<file path="config.mk">
export PLATFORM = asap7
export DESIGN_NAME = green_square_renderer
export DESIGN_NICKNAME = d
export VERILOG_FILES = /design/src/rtl/green_square_renderer_pkg.sv /design/src/rtl/green_square_renderer_pixel_index_to_xy.sv /design/src/rtl/green_square_renderer.sv
export SDC_FILE = /design/constraint.sdc
export NUM_CORES = 1
export LEC_CHECK = 0
export ABC_CLOCK_PERIOD_IN_PS = 352
export BUFFER_PORTS_ARGS = -buffer_cell BUFx2_ASAP7_75t_R
export CAP_MARGIN = 20
export CORE_MARGIN = 2
export CORE_UTILIZATION = 57
export CORNER = TC
export DETAILED_ROUTE_END_ITERATION = 7
export PLACE_DENSITY = 0.82
export SKIP_CTS_REPAIR_TIMING = 1
export SLEW_MARGIN = 20
export SYNTH_ARGS = -nofsm -noshare
export SYNTH_HDL_FRONTEND = slang
export SYNTH_SLANG_ARGS = --single-unit
</file>
<file path="constraint.sdc">
# times in ps, capacitances in fF
create_clock -name clock_25Mhz -period 352 [get_ports clock_25Mhz]
set_input_delay 17.6 -clock clock_25Mhz [delete_from_list [all_inputs] [get_ports clock_25Mhz]]
set_output_delay 17.6 -clock clock_25Mhz [all_outputs]
set_load 5 [all_outputs]
</file>
<file path="src/rtl/green_square_renderer_pkg.sv">
`default_nettype none
//==============================================================================
// Module      : green_square_renderer_pkg
// Description : Shared display geometry, colours, obstacle bounds and renderer
//               state encoding. The obstacle bounds are also used by the
//               square movement logic so both ends agree on one definition.
// Revision    : 1.0 - initial release
//==============================================================================
package green_square_renderer_pkg;

    // Display geometry
    localparam int WIDTH  = 96;
    localparam int HEIGHT = 64;

    // RGB565 colours
    localparam logic [15:0] COL_BLACK  = 16'h0000;
    localparam logic [15:0] COL_WHITE  = 16'hFFFF;
    localparam logic [15:0] COL_GREEN  = 16'h07E0;
    localparam logic [15:0] COL_YELLOW = 16'hFFE0;

    // Obstacle occupies columns OBS_X0..WIDTH-1 and rows 0..OBS_Y1-1
    localparam int OBS_X0 = 65;
    localparam int OBS_Y1 = 30;

    // Renderer state encoding
    localparam logic [1:0] ST_IDLE   = 2'd0;
    localparam logic [1:0] ST_ACTIVE = 2'd1;
    localparam logic [1:0] ST_FLASH  = 2'd2;

    // Decoded pixel coordinate; valid is low for indices beyond the panel
    typedef struct packed {
        logic [6:0] col;
        logic [5:0] row;
        logic       valid;
    } pixel_xy_t;

    // Square touches the obstacle: right edge reaches the obstacle's first
    // column while the top row is at or above the obstacle's bottom edge.
    // Done in 8 bits so x + size can never wrap.
    function automatic logic in_contact(
        input logic [6:0] x,
        input logic [5:0] y,
        input int         sq_size,
        input int         obs_x0,
        input int         obs_y1
    );
        logic [7:0] right_edge;
        right_edge = {1'b0, x} + 8'(sq_size);
        return (right_edge >= 8'(obs_x0)) && ({2'b00, y} <= 8'(obs_y1));
    endfunction

endpackage
`default_nettype wire

</file>
<file path="src/rtl/green_square_renderer_pixel_index_to_xy.sv">
`default_nettype none
//==============================================================================
// Module      : pixel_index_to_xy
// Description : Registered conversion of a linear OLED pixel index into
//               (column, row), with a valid flag for out-of-panel indices.
// Revision    : 1.0 - initial release
//==============================================================================
module pixel_index_to_xy
    import green_square_renderer_pkg::*;
#(
    parameter int WIDTH  = 96,
    parameter int HEIGHT = 64
) (
    input  logic        clock_25Mhz,
    input  logic        reset,
    input  logic [12:0] pixel_index,
    output pixel_xy_t   xy
);

    // Divide by the constant panel width; index beyond the panel is flagged
    always_ff @(posedge clock_25Mhz) begin
        if (reset) begin
            xy <= '0;
        end else begin
            xy.col   <= 7'(pixel_index % 13'(WIDTH));
            xy.row   <= 6'(pixel_index / 13'(WIDTH));
            xy.valid <= (pixel_index < 13'(WIDTH * HEIGHT));
        end
    end

endmodule
`default_nettype wire

</file>
<file path="src/rtl/green_square_renderer.sv">
`default_nettype none
//==============================================================================
// Module      : green_square_renderer
// Description : Renders a green square over a white obstacle on a black
//               background in RGB565. Square position is snapshotted on
//               frame_begin so a frame never tears; a frame-counted yellow
//               flash runs while the square touches the obstacle.
//               Output latency is two cycles with no bubbles.
// Revision    : 1.0 - initial release
//==============================================================================
module green_square_renderer
    import green_square_renderer_pkg::*;
#(
    parameter int WIDTH        = green_square_renderer_pkg::WIDTH,
    parameter int HEIGHT       = green_square_renderer_pkg::HEIGHT,
    parameter int SQ_SIZE      = 9,
    parameter int OBS_X0       = green_square_renderer_pkg::OBS_X0,
    parameter int OBS_Y1       = green_square_renderer_pkg::OBS_Y1,
    parameter int FLASH_FRAMES = 8
) (
    input  logic        clock_25Mhz,
    input  logic        reset,
    input  logic        switch,
    input  logic        frame_begin,
    input  logic [12:0] pixel_index,
    input  logic [6:0]  current_x,
    input  logic [5:0]  current_y,
    output logic [15:0] pixel_data,
    output logic        flashing
);

    localparam int               c_CNT_W       = $clog2(2 * FLASH_FRAMES);
    localparam logic [c_CNT_W-1:0] c_CNT_LAST  = c_CNT_W'(2 * FLASH_FRAMES - 1);
    localparam logic [c_CNT_W-1:0] c_CNT_ONE   = c_CNT_W'(1);
    localparam logic [5:0]       c_SHADOW_Y_RST = 6'd54;

    logic [1:0]         r_state;
    logic [c_CNT_W-1:0] r_frame_cnt;
    logic [6:0]         r_shadow_x;
    logic [5:0]         r_shadow_y;
    pixel_xy_t          w_xy;

    logic       w_contact;
    logic       w_flash_on;
    logic       w_in_square;
    logic       w_in_obstacle;
    logic [7:0] w_col8;
    logic [7:0] w_row8;
    logic [7:0] w_sx8;
    logic [7:0] w_sy8;
    logic [15:0] w_colour;

    // Stage 1: index -> (col, row)
    pixel_index_to_xy #(
        .WIDTH  (WIDTH),
        .HEIGHT (HEIGHT)
    ) u_index_to_xy (
        .clock_25Mhz (clock_25Mhz),
        .reset       (reset),
        .pixel_index (pixel_index),
        .xy          (w_xy)
    );

    // Contact is judged on the position being latched at this frame start
    assign w_contact = in_contact(current_x, current_y, SQ_SIZE, OBS_X0, OBS_Y1);

    // Snapshot the square position once per frame
    always_ff @(posedge clock_25Mhz) begin
        if (reset) begin
            r_shadow_x <= 7'd0;
            r_shadow_y <= c_SHADOW_Y_RST;
        end else if (frame_begin) begin
            r_shadow_x <= current_x;
            r_shadow_y <= current_y;
        end
    end

    // Frame-paced state machine; a low switch forces IDLE immediately
    always_ff @(posedge clock_25Mhz) begin
        if (reset) begin
            r_state     <= ST_IDLE;
            r_frame_cnt <= '0;
        end else if (!switch) begin
            r_state     <= ST_IDLE;
            r_frame_cnt <= '0;
        end else if (frame_begin) begin
            case (r_state)
                ST_IDLE: begin
                    r_state     <= ST_ACTIVE;
                    r_frame_cnt <= '0;
                end
                ST_ACTIVE: begin
                    if (w_contact) begin
                        r_state     <= ST_FLASH;
                        r_frame_cnt <= '0;
                    end
                end
                ST_FLASH: begin
                    if (!w_contact) begin
                        r_state     <= ST_ACTIVE;
                        r_frame_cnt <= '0;
                    end else if (r_frame_cnt == c_CNT_LAST) begin
                        r_frame_cnt <= '0;
                    end else begin
                        r_frame_cnt <= r_frame_cnt + c_CNT_ONE;
                    end
                end
                default: begin
                    r_state     <= ST_IDLE;
                    r_frame_cnt <= '0;
                end
            endcase
        end
    end

    // Stage-2 geometry in 8 bits so shadow + size cannot wrap
    always_comb begin
        w_col8        = {1'b0, w_xy.col};
        w_row8        = {2'b00, w_xy.row};
        w_sx8         = {1'b0, r_shadow_x};
        w_sy8         = {2'b00, r_shadow_y};
        w_in_square   = (w_col8 >= w_sx8) && (w_col8 < w_sx8 + 8'(SQ_SIZE)) &&
                        (w_row8 >= w_sy8) && (w_row8 < w_sy8 + 8'(SQ_SIZE));
        w_in_obstacle = (w_col8 >= 8'(OBS_X0)) && (w_row8 < 8'(OBS_Y1));
        w_flash_on    = (r_state == ST_FLASH) && (int'(r_frame_cnt) < FLASH_FRAMES);
        w_colour      = COL_BLACK;
        if (w_in_square) begin
            w_colour = w_flash_on ? COL_YELLOW : COL_GREEN;
        end else if (w_in_obstacle) begin
            w_colour = COL_WHITE;
        end
    end

    // Stage 2: register the colour, blanked when idle, disabled or off-panel
    always_ff @(posedge clock_25Mhz) begin
        if (reset) begin
            pixel_data <= COL_BLACK;
        end else if (!switch || (r_state == ST_IDLE) || !w_xy.valid) begin
            pixel_data <= COL_BLACK;
        end else begin
            pixel_data <= w_colour;
        end
    end

    assign flashing = (r_state == ST_FLASH);

endmodule
`default_nettype wire

</file>
==> summary.md, run 1 <==
| Metric | Value |
|---|---|
| Initial DRC count | `87` |
| FP Rows | `29` |
| Dominant cell type by area after synthesis | `DFFHQNx1` |
| Combinational share of power | `0.267` |
| Max-slew violation count | `0` |
| Die area | `~140 um^2` |
| Clock transition at the registers of the reported paths | `about 37 ps` |
| Slowest cell on crit path | `DFFHQNx1` |
| Leakage | `roughly 36 nW` |
| RSZ-0062 raised after global routing | `no` |
| Final nets | `around 390` |
| Total GRT Usage | `0.0572` |
| Register area share after synthesis | `0.286` |
| First-pass GRT wire length | `~1.1 mm` |
| Async S/R FF share, synth | `0` |
| Reg2Reg Depth | `7` |
| H-tree depth | `2` |
| Worst Skew | `roughly 4.2 ps` |
| DR pass1 iterations | `2` |
| Switching power total | `approximately 0.09 mW` |
| WP data arrival | `approximately 350 ps` |
| Syn_nets | `~340` |
| Type of the tightest min-delay check | `in2reg` |
| P per Cell Area | `about 7200 nW/um^2` |
| Setup Viol. Count Final | `0` |
| Minimum clock period | `about 310 ps` |
| Post-Syn Area | `36.7 um^2` |
| Post-Layout Cell Count | `around 420` |
| Core Box Area | `~62 um^2` |
| Endpoint class of the critical path | `flop` |
| Vias in the first global route | `roughly 2500` |
| Setup TNS | `0 ps` |
| Worst path cell trace | `OR3x2 -> XNOR2x2 -> OA31x2 -> AO222x2 -> AOI21x1 -> OA31x2 -> AO21x2` |
| DR WL/cell | `1.79 um` |
| Total I/O pin count | `between 40 and 50` |
| Number of clock sinks | `36` |
| Area grow syn2layout | `16.6%` |
| F_max | `3.26 GHz` |
| R2R setup slack | `roughly 46 ps` |
| WL final | `755 um` |
| Worst path max stage delay | `approximately 76 ps` |
| Cell variety after synth | `37` |
| Die width | `~12 um` |
| Via density | `7.01` |
| Final ANT Viol Nets | `0` |
| Hold Slack | `between 2 and 2.5 ps` |
| Tot Pwr | `between 0.3 and 0.4 mW` |
| Sequential power share | `0.435` |
| Syn avg cell area | `about 0.12 um^2` |
| Worst slew pin tran | `about 200 ps` |
| Max-cap violations | `0` |
| Routed M4 length | `roughly 65 um` |
| Share of the synthesized area in the top cell type | `0.286` |
| VDD IR max | `roughly 2200 uV` |
| Die height | `approximately 12 um` |
| Worst R2R Start | `r_shadow_x[1]$_SDFFE_PP0P_` |
| Worst Setup EP | `pixel_data[14]$_SDFF_PP0_` |
| Max layer used | `M5` |
| Placed Cells incl. Taps | `just under 400` |
| Clock power frac | `0.297` |
| Setup Crit Path Kind | `reg2reg` |
| Synth Flop Type | `DFFHQNx1` |
| Synth top cells by count | `36 x DFFHQNx1, 36 x INVx1, 25 x OA211x2` |
| DRC | `0` |
| CTS root buffer | `BUFx2` |
| CP startpoint kind | `flop` |
| N_diodes | `0` |
| Switching Fraction | `0.285` |
| Via Count | `just under 3000` |
| M3 WL | `between 300 and 400 um` |
| Synth top area cells | `DFFHQNx1 29%, OA211x2 7.9%, AO21x1 5.0%` |
| Syn. warnings | `1` |
| PortBufs | `46` |
| M2 wire length | `around 290 um` |
| Gpl congestion | `~0.55` |
| Status | `finished, final reports clean` |
| CP required | `396 ps` |
| CTS buffer count | `5` |
| Most used cell along the critical path | `OA31x2` |
| Top delay family on crit path | `compound AO/OA/AOI/OAI gates` |
| FILL cells | `between 300 and 400` |
| Fin crit share | `0.871` |
| #FFs+latches synth | `36` |
| Crit Reg-Reg Endpoint | `pixel_data[14]$_SDFF_PP0_` |
| Cells after synthesis | `roughly 300` |
| Crit-path max FO | `5` |
| Worst-Skew Late Latency | `approximately 54 ps` |
| Congestion Overflow GR | `0` |
| Final hold violations | `0` |
| CTS tree | `built` |
| CP Launch Point | `r_shadow_x[1]$_SDFFE_PP0P_` |
| Worst path bufs/invs | `0` |
| Max-Slew Margin vs Limit | `0.392` |
| CTS Buffer Depth | `2` |
| Largest net degree at the start of global routing | `26` |
| Total stage count of the critical path | `7` |
| P_int | `around 0.22 mW` |
| Area of the multi-input gates | `22.7 um^2` |
| Starting density of the core | `0.591` |
| Share of cells above drive strength 1 | `0.481` |
| DP Wirelength | `573 um` |
| Reg area | `10.5 um^2` |
[how the worst min path moves through the flow]
stage / slack (ps) / end / start / cells after the start
4_1_cts: -24 / u_index_to_xy.xy[9]$_SDFF_PP0_ / pixel_index[2] / 2
3_5_place_dp: 40 / u_index_to_xy.xy[9]$_SDFF_PP0_ / pixel_index[2] / 2
6_report: 2 / u_index_to_xy.xy[1]$_SDFF_PP0_ / pixel_index[6] / 3
5_1_grt: 0.9 / u_index_to_xy.xy[1]$_SDFF_PP0_ / pixel_index[6] / 3
2_1_floorplan: 13 / u_index_to_xy.xy[1]$_SDFF_PP0_ / reset / 1
3_3_place_gp: 40 / u_index_to_xy.xy[11]$_SDFF_PP0_ / pixel_index[4] / 2
[final cells by class]
class,instances,share of cell area
Multi-Input combinational cell,210,0.529
Inverter,37,0.0381
Tap cell,58,0.0395
Timing Repair Buffer,73,0.125
Clock buffer,8,0.0231
Sequential cell,36,0.245
[stage by stage]
step / cell area [um^2] / setup WS, ps / utilization
after global routing: 42.8 / 40.2 / 0.689
after detailed placement: 40.0 / 48.3 / 0.644
final: 42.8 / 45.5 / 0.689
after floorplan: 36.7 / 65.0 / -
after global placement: 40.0 / 54.5 / 0.644
after CTS: 41.0 / 50.1 / 0.660
[per-layer routing]
layer,vias to the layer above,track usage
M6,0,0
M2,1582,0.126
M1,1196,-
M5,0,0.0288
M7,-,0
M3,153,0.109
M4,27,0.0146
[power by group through the flow]
stage | Sequential, mW | Clock, mW | Combinational (mW)
2_1_floorplan | 0.139 | 0 | 0.0660
3_3_place_gp | 0.140 | 0 | 0.0763
3_5_place_dp | 0.140 | 0 | 0.0772
4_1_cts | 0.135 | 0.0921 | 0.0774
5_1_grt | 0.135 | 0.0962 | 0.0865
6_report | 0.135 | 0.0922 | 0.0829
[kinds of logic after synthesis]
group	share of synthesized area
AO/OA/AOI/OAI	0.318
adder cells (fa/ha/maj)	0.0250
AND/OR/NAND/NOR	0.249
buffers and inverters	0.0969
XOR/XNOR	0.0262
flip-flops	0.286
[cells in the final DEF, fill, tap and decap left out, types with 2 or more instances in the layout]
cell type | Yosys | layout
AND3x1 | 16 | 16
DFFHQNx1 | 36 | 36
OA21x2 | 15 | 15
AO22x1 | 4 | 4
INVx1 | 36 | 36
AO221x1 | 5 | 5
NAND2x1 | 21 | 21
AOI211x1 | 6 | 6
OR4x1 | 7 | 7
OA31x2 | 2 | 2
XOR2x2 | 2 | 2
NOR2x1 | 2 | 2
NOR3x1 | 2 | 2
AND4x1 | 3 | 3
OR3x1 | 12 | 12
XNOR2x2 | 4 | 4
AND5x1 | 2 | 2
AOI21x1 | 4 | 4
OA211x2 | 25 | 25
AND2x2 | 20 | 20
BUFx2 | 24 | 77
OAI21x1 | 8 | 8
BUFx3 | 2 | 2
AO21x1 | 21 | 21
OA22x2 | 2 | 2
OR2x2 | 11 | 11
MAJx2 | 7 | 7
[worst min-delay path: stages]
cell and delay (ps):
BUFx2 20, AOI211x1 17, BUFx2 17
[registers in the layout (all words and copies together) (netlist names)]
| name | count |
|---|---|
| u_index_to_xy.xy | 14 |
| r_shadow_x | 7 |
| r_shadow_y | 6 |
| r_frame_cnt | 4 |
| pixel_data | 3 |
| r_state | 2 |
(Power assumes the default switching activity.)
==> run 2, diff against run 1 <==
- CELL_PAD_IN_SITES_DETAIL_PLACEMENT: default -> 0
- CELL_PAD_IN_SITES_GLOBAL_PLACEMENT: default -> 1
- CORE_UTILIZATION: 57 -> 44
- PLACE_DENSITY: 0.82 -> 0.86
==> run 2 against run 1 <==
Net effect:
- combinational power fell by 1%
- power fell by 8.4%
- setup slack improved by 7.3 ps
- die area rose by 19%
- sequential power barely moved
- count of clock-buffer cells in the layout fell by 1
- worst hold slack improved by 1.1 ps
- flip-flop and latch count did not move
- utilization fell by 16 points
- highest routed layer unchanged
==> summary.md, run 2 (synthesis results as in run 1) <==
| Metric | Value |
|---|---|
| F_max | `3.34 GHz (+2.4%)` |
| Hold path cells | `3 (unchanged)` |
| Minimum clock period | `299 ps (-7.30 ps)` |
| Vias in the first global route | `2466 (-2.1%)` |
| Worst path max stage delay | `71 ps (-4 ps)` |
| Clock transition at the registers of the reported paths | `32 ps (-5 ps)` |
| Fin crit share | `0.850 (-0.0207)` |
| Worst slew pin tran | `208 ps (+13.8 ps)` |
| Largest reg by FF count | `u_index_to_xy.xy` |
| WP data arrival | `341 ps (-9 ps)` |
| Congestion Overflow GR | `0 (unchanged)` |
| Max layer used | `M5` |
| Setup TNS | `0 ps (unchanged)` |
| Hold Slack | `3.54 ps (+1.11 ps)` |
| RSZ-0062 raised after global routing | `no` |
| Worst path cell trace | `OR3x2 -> XNOR2x2 -> OA31x2 -> AO222x2 -> AOI21x1 -> OA31x2 -> AO21x2` |
| PortBufs | `46 (unchanged)` |
| Type of the tightest min-delay check | `in2reg` |
| DR pass1 iterations | `4 (+2)` |
| Tot Pwr | `0.284 mW (-8.4%)` |
| M2 wire length | `304 um (+5.6%)` |
| H-tree depth | `2 (unchanged)` |
| Initial DRC count | `88 (+1.1%)` |
| Die width | `13.1 um (+9.2%)` |
| Worst Skew | `3.72 ps (-0.524 ps)` |
| Largest register FFs | `14 (unchanged)` |
| Final hold violations | `0 (unchanged)` |
| Core Box Area | `80.8 um^2 (+30%)` |
| N_diodes | `0 (unchanged)` |
| Endpoint class of the critical path | `flop` |
| Post-Layout Cell Count | `427 (+1.2%)` |
| Top delay family on crit path | `compound AO/OA/AOI/OAI gates` |
| VDD IR max | `1850 uV (-15%)` |
| Hold_sp | `current_y[2]` |
| Gpl congestion | `0.525 (-5.1%)` |
| Starting density of the core | `0.454 (-0.137)` |
| Max-Slew Margin vs Limit | `0.349 (-0.0432)` |
| Placed Cells incl. Taps | `397 (+2.1%)` |
| Total GRT Usage | `0.0480 (-0.00919)` |
| Crit Reg-Reg Endpoint | `pixel_data[14]$_SDFF_PP0_` |
| Worst path bufs/invs | `0 (unchanged)` |
| CTS buffer count | `5 (unchanged)` |
| P per Cell Area | `6670 nW/um^2 (-7.8%)` |
| Setup Crit Path Kind | `reg2reg` |
| Worst-Skew Late Latency | `53 ps (-2 ps)` |
| Number of clock sinks | `36 (unchanged)` |
| CP startpoint kind | `flop` |
| Share of cells above drive strength 1 | `0.476 (-0.00431)` |
| Die height | `13.1 um (+9.2%)` |
| Most frequent cells in the layout | `75 x BUFx2, 36 x INVx1, 36 x DFFHQNx1, 25 x OA211x2` |
| Total stage count of the critical path | `7 (unchanged)` |
| Final nets | `391 (-0.51%)` |
| FP Rows | `33 (+14%)` |
| Largest net degree at the start of global routing | `26 (unchanged)` |
| Clock power frac | `0.237 (-0.060)` |
| Sequential power share | `0.474 (+0.039)` |
| Combinational share of power | `0.289 (+0.022)` |
| Status | `finished, final reports clean` |
| Leakage | `35.5 nW (-1.9%)` |
| Total I/O pin count | `47 (unchanged)` |
| Setup Viol. Count Final | `0 (unchanged)` |
| DRC | `0 (unchanged)` |
| Switching power total | `0.0839 mW (-5.1%)` |
| First-pass GRT wire length | `1.15 mm (+1.7%)` |
| Commonest non-fill, non-tap cell in the layout | `BUFx2` |
| Die area | `173 um^2 (+19%)` |
| M3 WL | `318 um (-14%)` |
| R2R setup slack | `53 ps (+7 ps)` |
| CP required | `394 ps (-2 ps)` |
| DR WL/cell | `1.67 um (-6.4%)` |
| Max-cap violations | `0 (unchanged)` |
| WL final | `715 um (-5.3%)` |
| Fin util | `0.527 (-0.162)` |
| Crit-path max FO | `5 (unchanged)` |
| Via Count | `2884 (-2.5%)` |
| Worst R2R Start | `r_shadow_x[1]$_SDFFE_PP0P_` |
| Most used cell along the critical path | `OA31x2` |
| Via density | `6.75 (-3.6%)` |
| Routed M4 length | `59 um (-9.2%)` |
| P_int | `0.200 mW (-9.7%)` |
| Max-slew violation count | `0 (unchanged)` |
| Slowest cell on crit path | `DFFHQNx1` |
| CTS root buffer | `BUFx2` |
| CTS Buffer Depth | `2 (unchanged)` |
| Final ANT Viol Nets | `0 (unchanged)` |
| Area grow syn2layout | `15.9%` |
| Worst-case hold path end point | `r_shadow_y[2]$_SDFFE_PP1P_` |
| Largest registers | `u_index_to_xy.xy x14, r_shadow_x x7, r_shadow_y x6` |
| DP Wirelength | `560 um (-2.4%)` |
| CTS tree | `built` |
| Switching Fraction | `0.295 (+0.0103)` |
| Reg2Reg Depth | `7 (unchanged)` |
-- run 2: cell count changes in the layout (fill, tap and decap cells not counted) --
cell    before  now
BUFx4f       1    0
BUFx24       1    0
BUFx10       0    1
BUFx2       77   75
-- run 2: tightest hold or removal path, cell delays in order --
cell    delay [ps]
BUFx2           16
OR2x2           21
AO21x1          20
-- run 2: worst max path at each step --
stage,startpoint,to,slack [ps]
after floorplan,r_shadow_x[1]$_SDFFE_PP0P_,pixel_data[14]$_SDFF_PP0_,65
after global placement,pixel_index[11],u_index_to_xy.xy[12]$_SDFF_PP0_,54
after detailed placement,pixel_index[10],u_index_to_xy.xy[12]$_SDFF_PP0_,49
after CTS,r_shadow_x[1]$_SDFFE_PP0P_,pixel_data[14]$_SDFF_PP0_,52
after global routing,r_shadow_x[1]$_SDFFE_PP0P_,pixel_data[14]$_SDFF_PP0_,46
final,r_shadow_x[1]$_SDFFE_PP0P_,pixel_data[14]$_SDFF_PP0_,53
-- run 2: cell type report --
cell class,instances,area (um^2)
Sequential cell,36,10.5
Tap cell,66,1.92
Clock buffer,7,0.642
Timing Repair Buffer,71,5.21
Fill cell,434,38.3
Inverter,37,1.63
Multi-Input combinational cell,210,22.7
-- run 2: stage by stage --
stage	setup slack (ps)	instance area, um^2
2_1_floorplan	65.0	36.7
3_3_place_gp	54.3	40.3
3_5_place_dp	49.0	40.3
4_1_cts	51.8	40.9
5_1_grt	45.9	42.6
6_report	52.8	42.6
-- run 2: routing by layer --
| metal | up-vias | track usage |
|---|---|---|
| M7 | - | 0 |
| M6 | 0 | 0 |
| M5 | 0 | 0.0168 |
| M4 | 31 | 0.0160 |
| M3 | 144 | 0.0833 |
| M2 | 1518 | 0.119 |
| M1 | 1191 | - |
-- run 2: power by group through the flow --
stage,sequential (mW),combinational (mW),clock (mW)
after floorplan,0.139,0.0660,0
after global placement,0.140,0.0768,0
after detailed placement,0.140,0.0773,0
after CTS,0.135,0.0774,0.0681
after global routing,0.135,0.0862,0.0719
final,0.135,0.0820,0.0672
==> run 3, diff against run 2 <==
- ABC_AREA: default -> 1
- ABC_CLOCK_PERIOD_IN_PS: 352 -> 260
- CORE_UTILIZATION: 44 -> 40
- PLACE_DENSITY: 0.86 -> 0.84
- clock period: 352 -> 260 ps (I/O delays scaled with it)
==> run 3 against run 2 <==
Net effect:
- the run now ends with setup timing unresolved
- setup slack lost 72 ps
- utilization increased by 1.4 points
- wire length down 7.6%
- via count down 6.9%
- sequential power grew 35%
- worst hold slack lost 0.13 ps
- sequential share of layout area fell by 2.1 points
- area after synthesis shrank 2.7%
- first-iteration DRC count down 52%
- largest cell class unchanged
==> summary.md, run 3 <==
| Metric | Value |
|---|---|
| Status | `finished with violations` |
| Failing checks | `setup timing` |
| Via density | `5.57 (-17%)` |
| Gpl congestion | `0.533 (+1.5%)` |
| Most used cell along the critical path | `AO21x1` |
| Synth top area cells | `DFFHQNx1 29%, OA21x2 8.6%, OAI21x1 6.2%` |
| Cells after synthesis | `308 (-0.32%)` |
| Worst path max stage delay | `63 ps (-8 ps)` |
| Number of clock sinks | `36 (unchanged)` |
| Starting density of the core | `0.414 (-0.0401)` |
| Final hold violations | `0 (unchanged)` |
| Fin util | `0.540 (+0.0135)` |
| Reg2Reg Depth | `9 (+2)` |
| Worst slew pin tran | `117 ps (-91.2 ps)` |
| WP data arrival | `328 ps (-13 ps)` |
| Register area share after synthesis | `0.294 (+0.00793)` |
| Top-count cell post-synth | `INVx1` |
| Vias in the first global route | `2536 (+2.8%)` |
| Worst R2R Start | `r_shadow_x[1]$_SDFFE_PP0P_` |
| Syn_nets | `338 (-0.29%)` |
| Area grow syn2layout | `30.4%` |
| Worst path bufs/invs | `0 (unchanged)` |
| Post-Syn Area | `35.7 um^2 (-2.7%)` |
| #FFs+latches synth | `36 (unchanged)` |
| CTS Buffer Depth | `2 (unchanged)` |
| Die area | `181 um^2 (+4.9%)` |
| Minimum clock period | `279 ps (-20.4 ps)` |
| DR WL/cell | `1.37 um (-18%)` |
| Top delay family on crit path | `compound AO/OA/AOI/OAI gates` |
| Share of the synthesized area in the top cell type | `0.294 (+0.00793)` |
| N_diodes | `0 (unchanged)` |
| DR pass1 iterations | `3 (-1)` |
| CP required | `309 ps (-85 ps)` |
| Share of cells above drive strength 1 | `0.519 (+0.0429)` |
| Crit-path max FO | `4 (-1)` |
| First-pass GRT wire length | `1.08 mm (-5.7%)` |
| Cell variety after synth | `33 (-11%)` |
| Largest register FFs | `14 (unchanged)` |
| Fin crit share | `1.07 (+0.222)` |
| Final nets | `444 (+14%)` |
| M2 wire length | `290 um (-4.6%)` |
| Initial DRC count | `42 (-52%)` |
| FP Rows | `34 (+3.0%)` |
| Leakage | `39.9 nW (+12%)` |
| Syn. warnings | `1 (unchanged)` |
| H-tree depth | `2 (unchanged)` |
| P per Cell Area | `9290 nW/um^2 (+39%)` |
| Die height | `13.5 um (+2.4%)` |
| CP startpoint kind | `flop` |
| Slowest cell on crit path | `DFFHQNx1` |
| Async S/R FF share, synth | `0 (unchanged)` |
| Via Count | `2686 (-6.9%)` |
| Type of the tightest min-delay check | `in2reg` |
| Hold_sp | `frame_begin` |
| VDD IR max | `2260 uV (+22%)` |
| Syn avg cell area | `0.116 um^2 (-2.4%)` |
| WL final | `661 um (-7.6%)` |
| Fin worst setup slack | `-18.7 ps (-71.6 ps)` |
| Largest reg by FF count | `u_index_to_xy.xy` |
| Congestion Overflow GR | `0 (unchanged)` |
| Synth Flop Type | `DFFHQNx1` |
| Largest net degree at the start of global routing | `19 (-27%)` |
| PortBufs | `46 (unchanged)` |
| M3 WL | `297 um (-6.6%)` |
| Crit Reg-Reg Endpoint | `pixel_data[14]$_SDFF_PP0_` |
| Max-Slew Margin vs Limit | `0.634 (+0.285)` |
| Total GRT Usage | `0.0442 (-0.00381)` |
| CTS root buffer | `BUFx2` |
| Worst-Skew Late Latency | `52 ps (about the same)` |
| Core Box Area | `86.3 um^2 (+6.7%)` |
| RSZ-0062 raised after global routing | `yes` |
| Commonest non-fill, non-tap cell in the layout | `BUFx2` |
| Worst-case hold path end point | `r_shadow_y[2]$_SDFFE_PP1P_` |
| Worst path cell trace | `OR3x1 -> AO21x1 -> XOR2x2 -> OAI22x1 -> AO21x1 -> OAI21x1 -> NAND2x2 -> NAND2x1 -> AOI21x1` |
| Hold path cells | `3 (unchanged)` |
| Clock transition at the registers of the reported paths | `33 ps (about the same)` |
| F_max | `3.59 GHz (+7.3%)` |
| CTS buffer count | `5 (unchanged)` |
| Worst Skew | `4.28 ps (+0.560 ps)` |
| Setup Crit Path Kind | `reg2reg` |
| Max-cap violations | `0 (unchanged)` |
| Final ANT Viol Nets | `0 (unchanged)` |
| Setup Viol. Count Final | `3 (+3)` |
| R2R setup slack | `-19 ps (-72 ps)` |
| DP Wirelength | `547 um (-2.2%)` |
| Routed M4 length | `43 um (-27%)` |
| Max-slew violation count | `0 (unchanged)` |
| Most frequent cells in the layout | `90 x BUFx2, 47 x INVx1, 36 x DFFHQNx1, 34 x BUFx3, 30 x OA21x2` |
| Tot Pwr | `0.433 mW (+52%)` |
| Die width | `13.5 um (+2.4%)` |
| Total I/O pin count | `47 (unchanged)` |
| Dominant cell type by area after synthesis | `DFFHQNx1` |
| Synth top cells by count | `48 x INVx1, 36 x DFFHQNx1, 30 x OA21x2` |
| Largest registers | `u_index_to_xy.xy x14, r_shadow_x x7, r_shadow_y x6` |
| CTS tree | `built` |
| Endpoint class of the critical path | `flop` |
| DRC | `0 (unchanged)` |
run 3: routing by layer:
metal	track usage	vias up	part of all wire
M1	-	1185	-
M2	0.104	1395	0.44
M3	0.0791	86	0.45
M4	0.0151	20	0.065
M5	0.0189	0	0.045
M6	0	0	0
M7	0	-	0
run 3: worst max path at each step:
stage,slack (ps),end,cells after the start,start
global route,-29,pixel_data[14]$_SDFF_PP0_,9,r_shadow_x[0]$_SDFFE_PP0P_
finish,-19,pixel_data[14]$_SDFF_PP0_,9,r_shadow_x[1]$_SDFFE_PP0P_
CTS,-23,pixel_data[4]$_SDFF_PP0_,10,u_index_to_xy.xy[3]$_SDFF_PP0_
detailed placement,-65,u_index_to_xy.xy[13]$_SDFF_PP0_,15,pixel_index[12]
floorplan,-32,u_index_to_xy.xy[13]$_SDFF_PP0_,15,pixel_index[11]
global placement,-59,u_index_to_xy.xy[13]$_SDFF_PP0_,15,pixel_index[12]
run 3: through the flow:
stage / TNS [ps] / worst slack, ps / hold WS [ps] / area (um^2) / std cells
6_report: -53.5 / -18.7 / 3.41 / 46.6 / 482
5_1_grt: -85.8 / -29.3 / 3.06 / 46.6 / 482
4_1_cts: -83.1 / -23.0 / -24.5 / 42.9 / 439
3_5_place_dp: -289 / -65.5 / 37.0 / 42.3 / 432
3_3_place_gp: -260 / -58.6 / 36.8 / 42.3 / 432
2_1_floorplan: -122 / -31.8 / 20.0 / 36.1 / 308
run 3: area by class of cell:
type,count,area [um^2]
fill,458,39.7
multi-input combinational,191,20.9
sequential,36,10.5
timing repair buffer,121,9.77
inverter,59,2.81
tap,68,1.98
clock buffer,7,0.642
run 3: power by group:
group	leakage (nW)	switching [mW]	internal, mW	total [mW]
clock	0.716	0.0520	0.0395	0.0915
combinational	31.1	0.0806	0.0792	0.160
sequential	8.10	0.00817	0.173	0.182
run 3: tightest hold or removal path, stage by stage:
cell and delay [ps]:
BUFx2 14, BUFx3 32, OAI21x1 13
run 3: cells by family after synthesis:
logic type | Yosys count | synth area share
simple gates | 89 | 0.255
flops | 36 | 0.294
buf+inv | 81 | 0.126
fa+ha+maj | 1 | 0.00367
compound gates | 94 | 0.289
xor+xnor | 7 | 0.0318
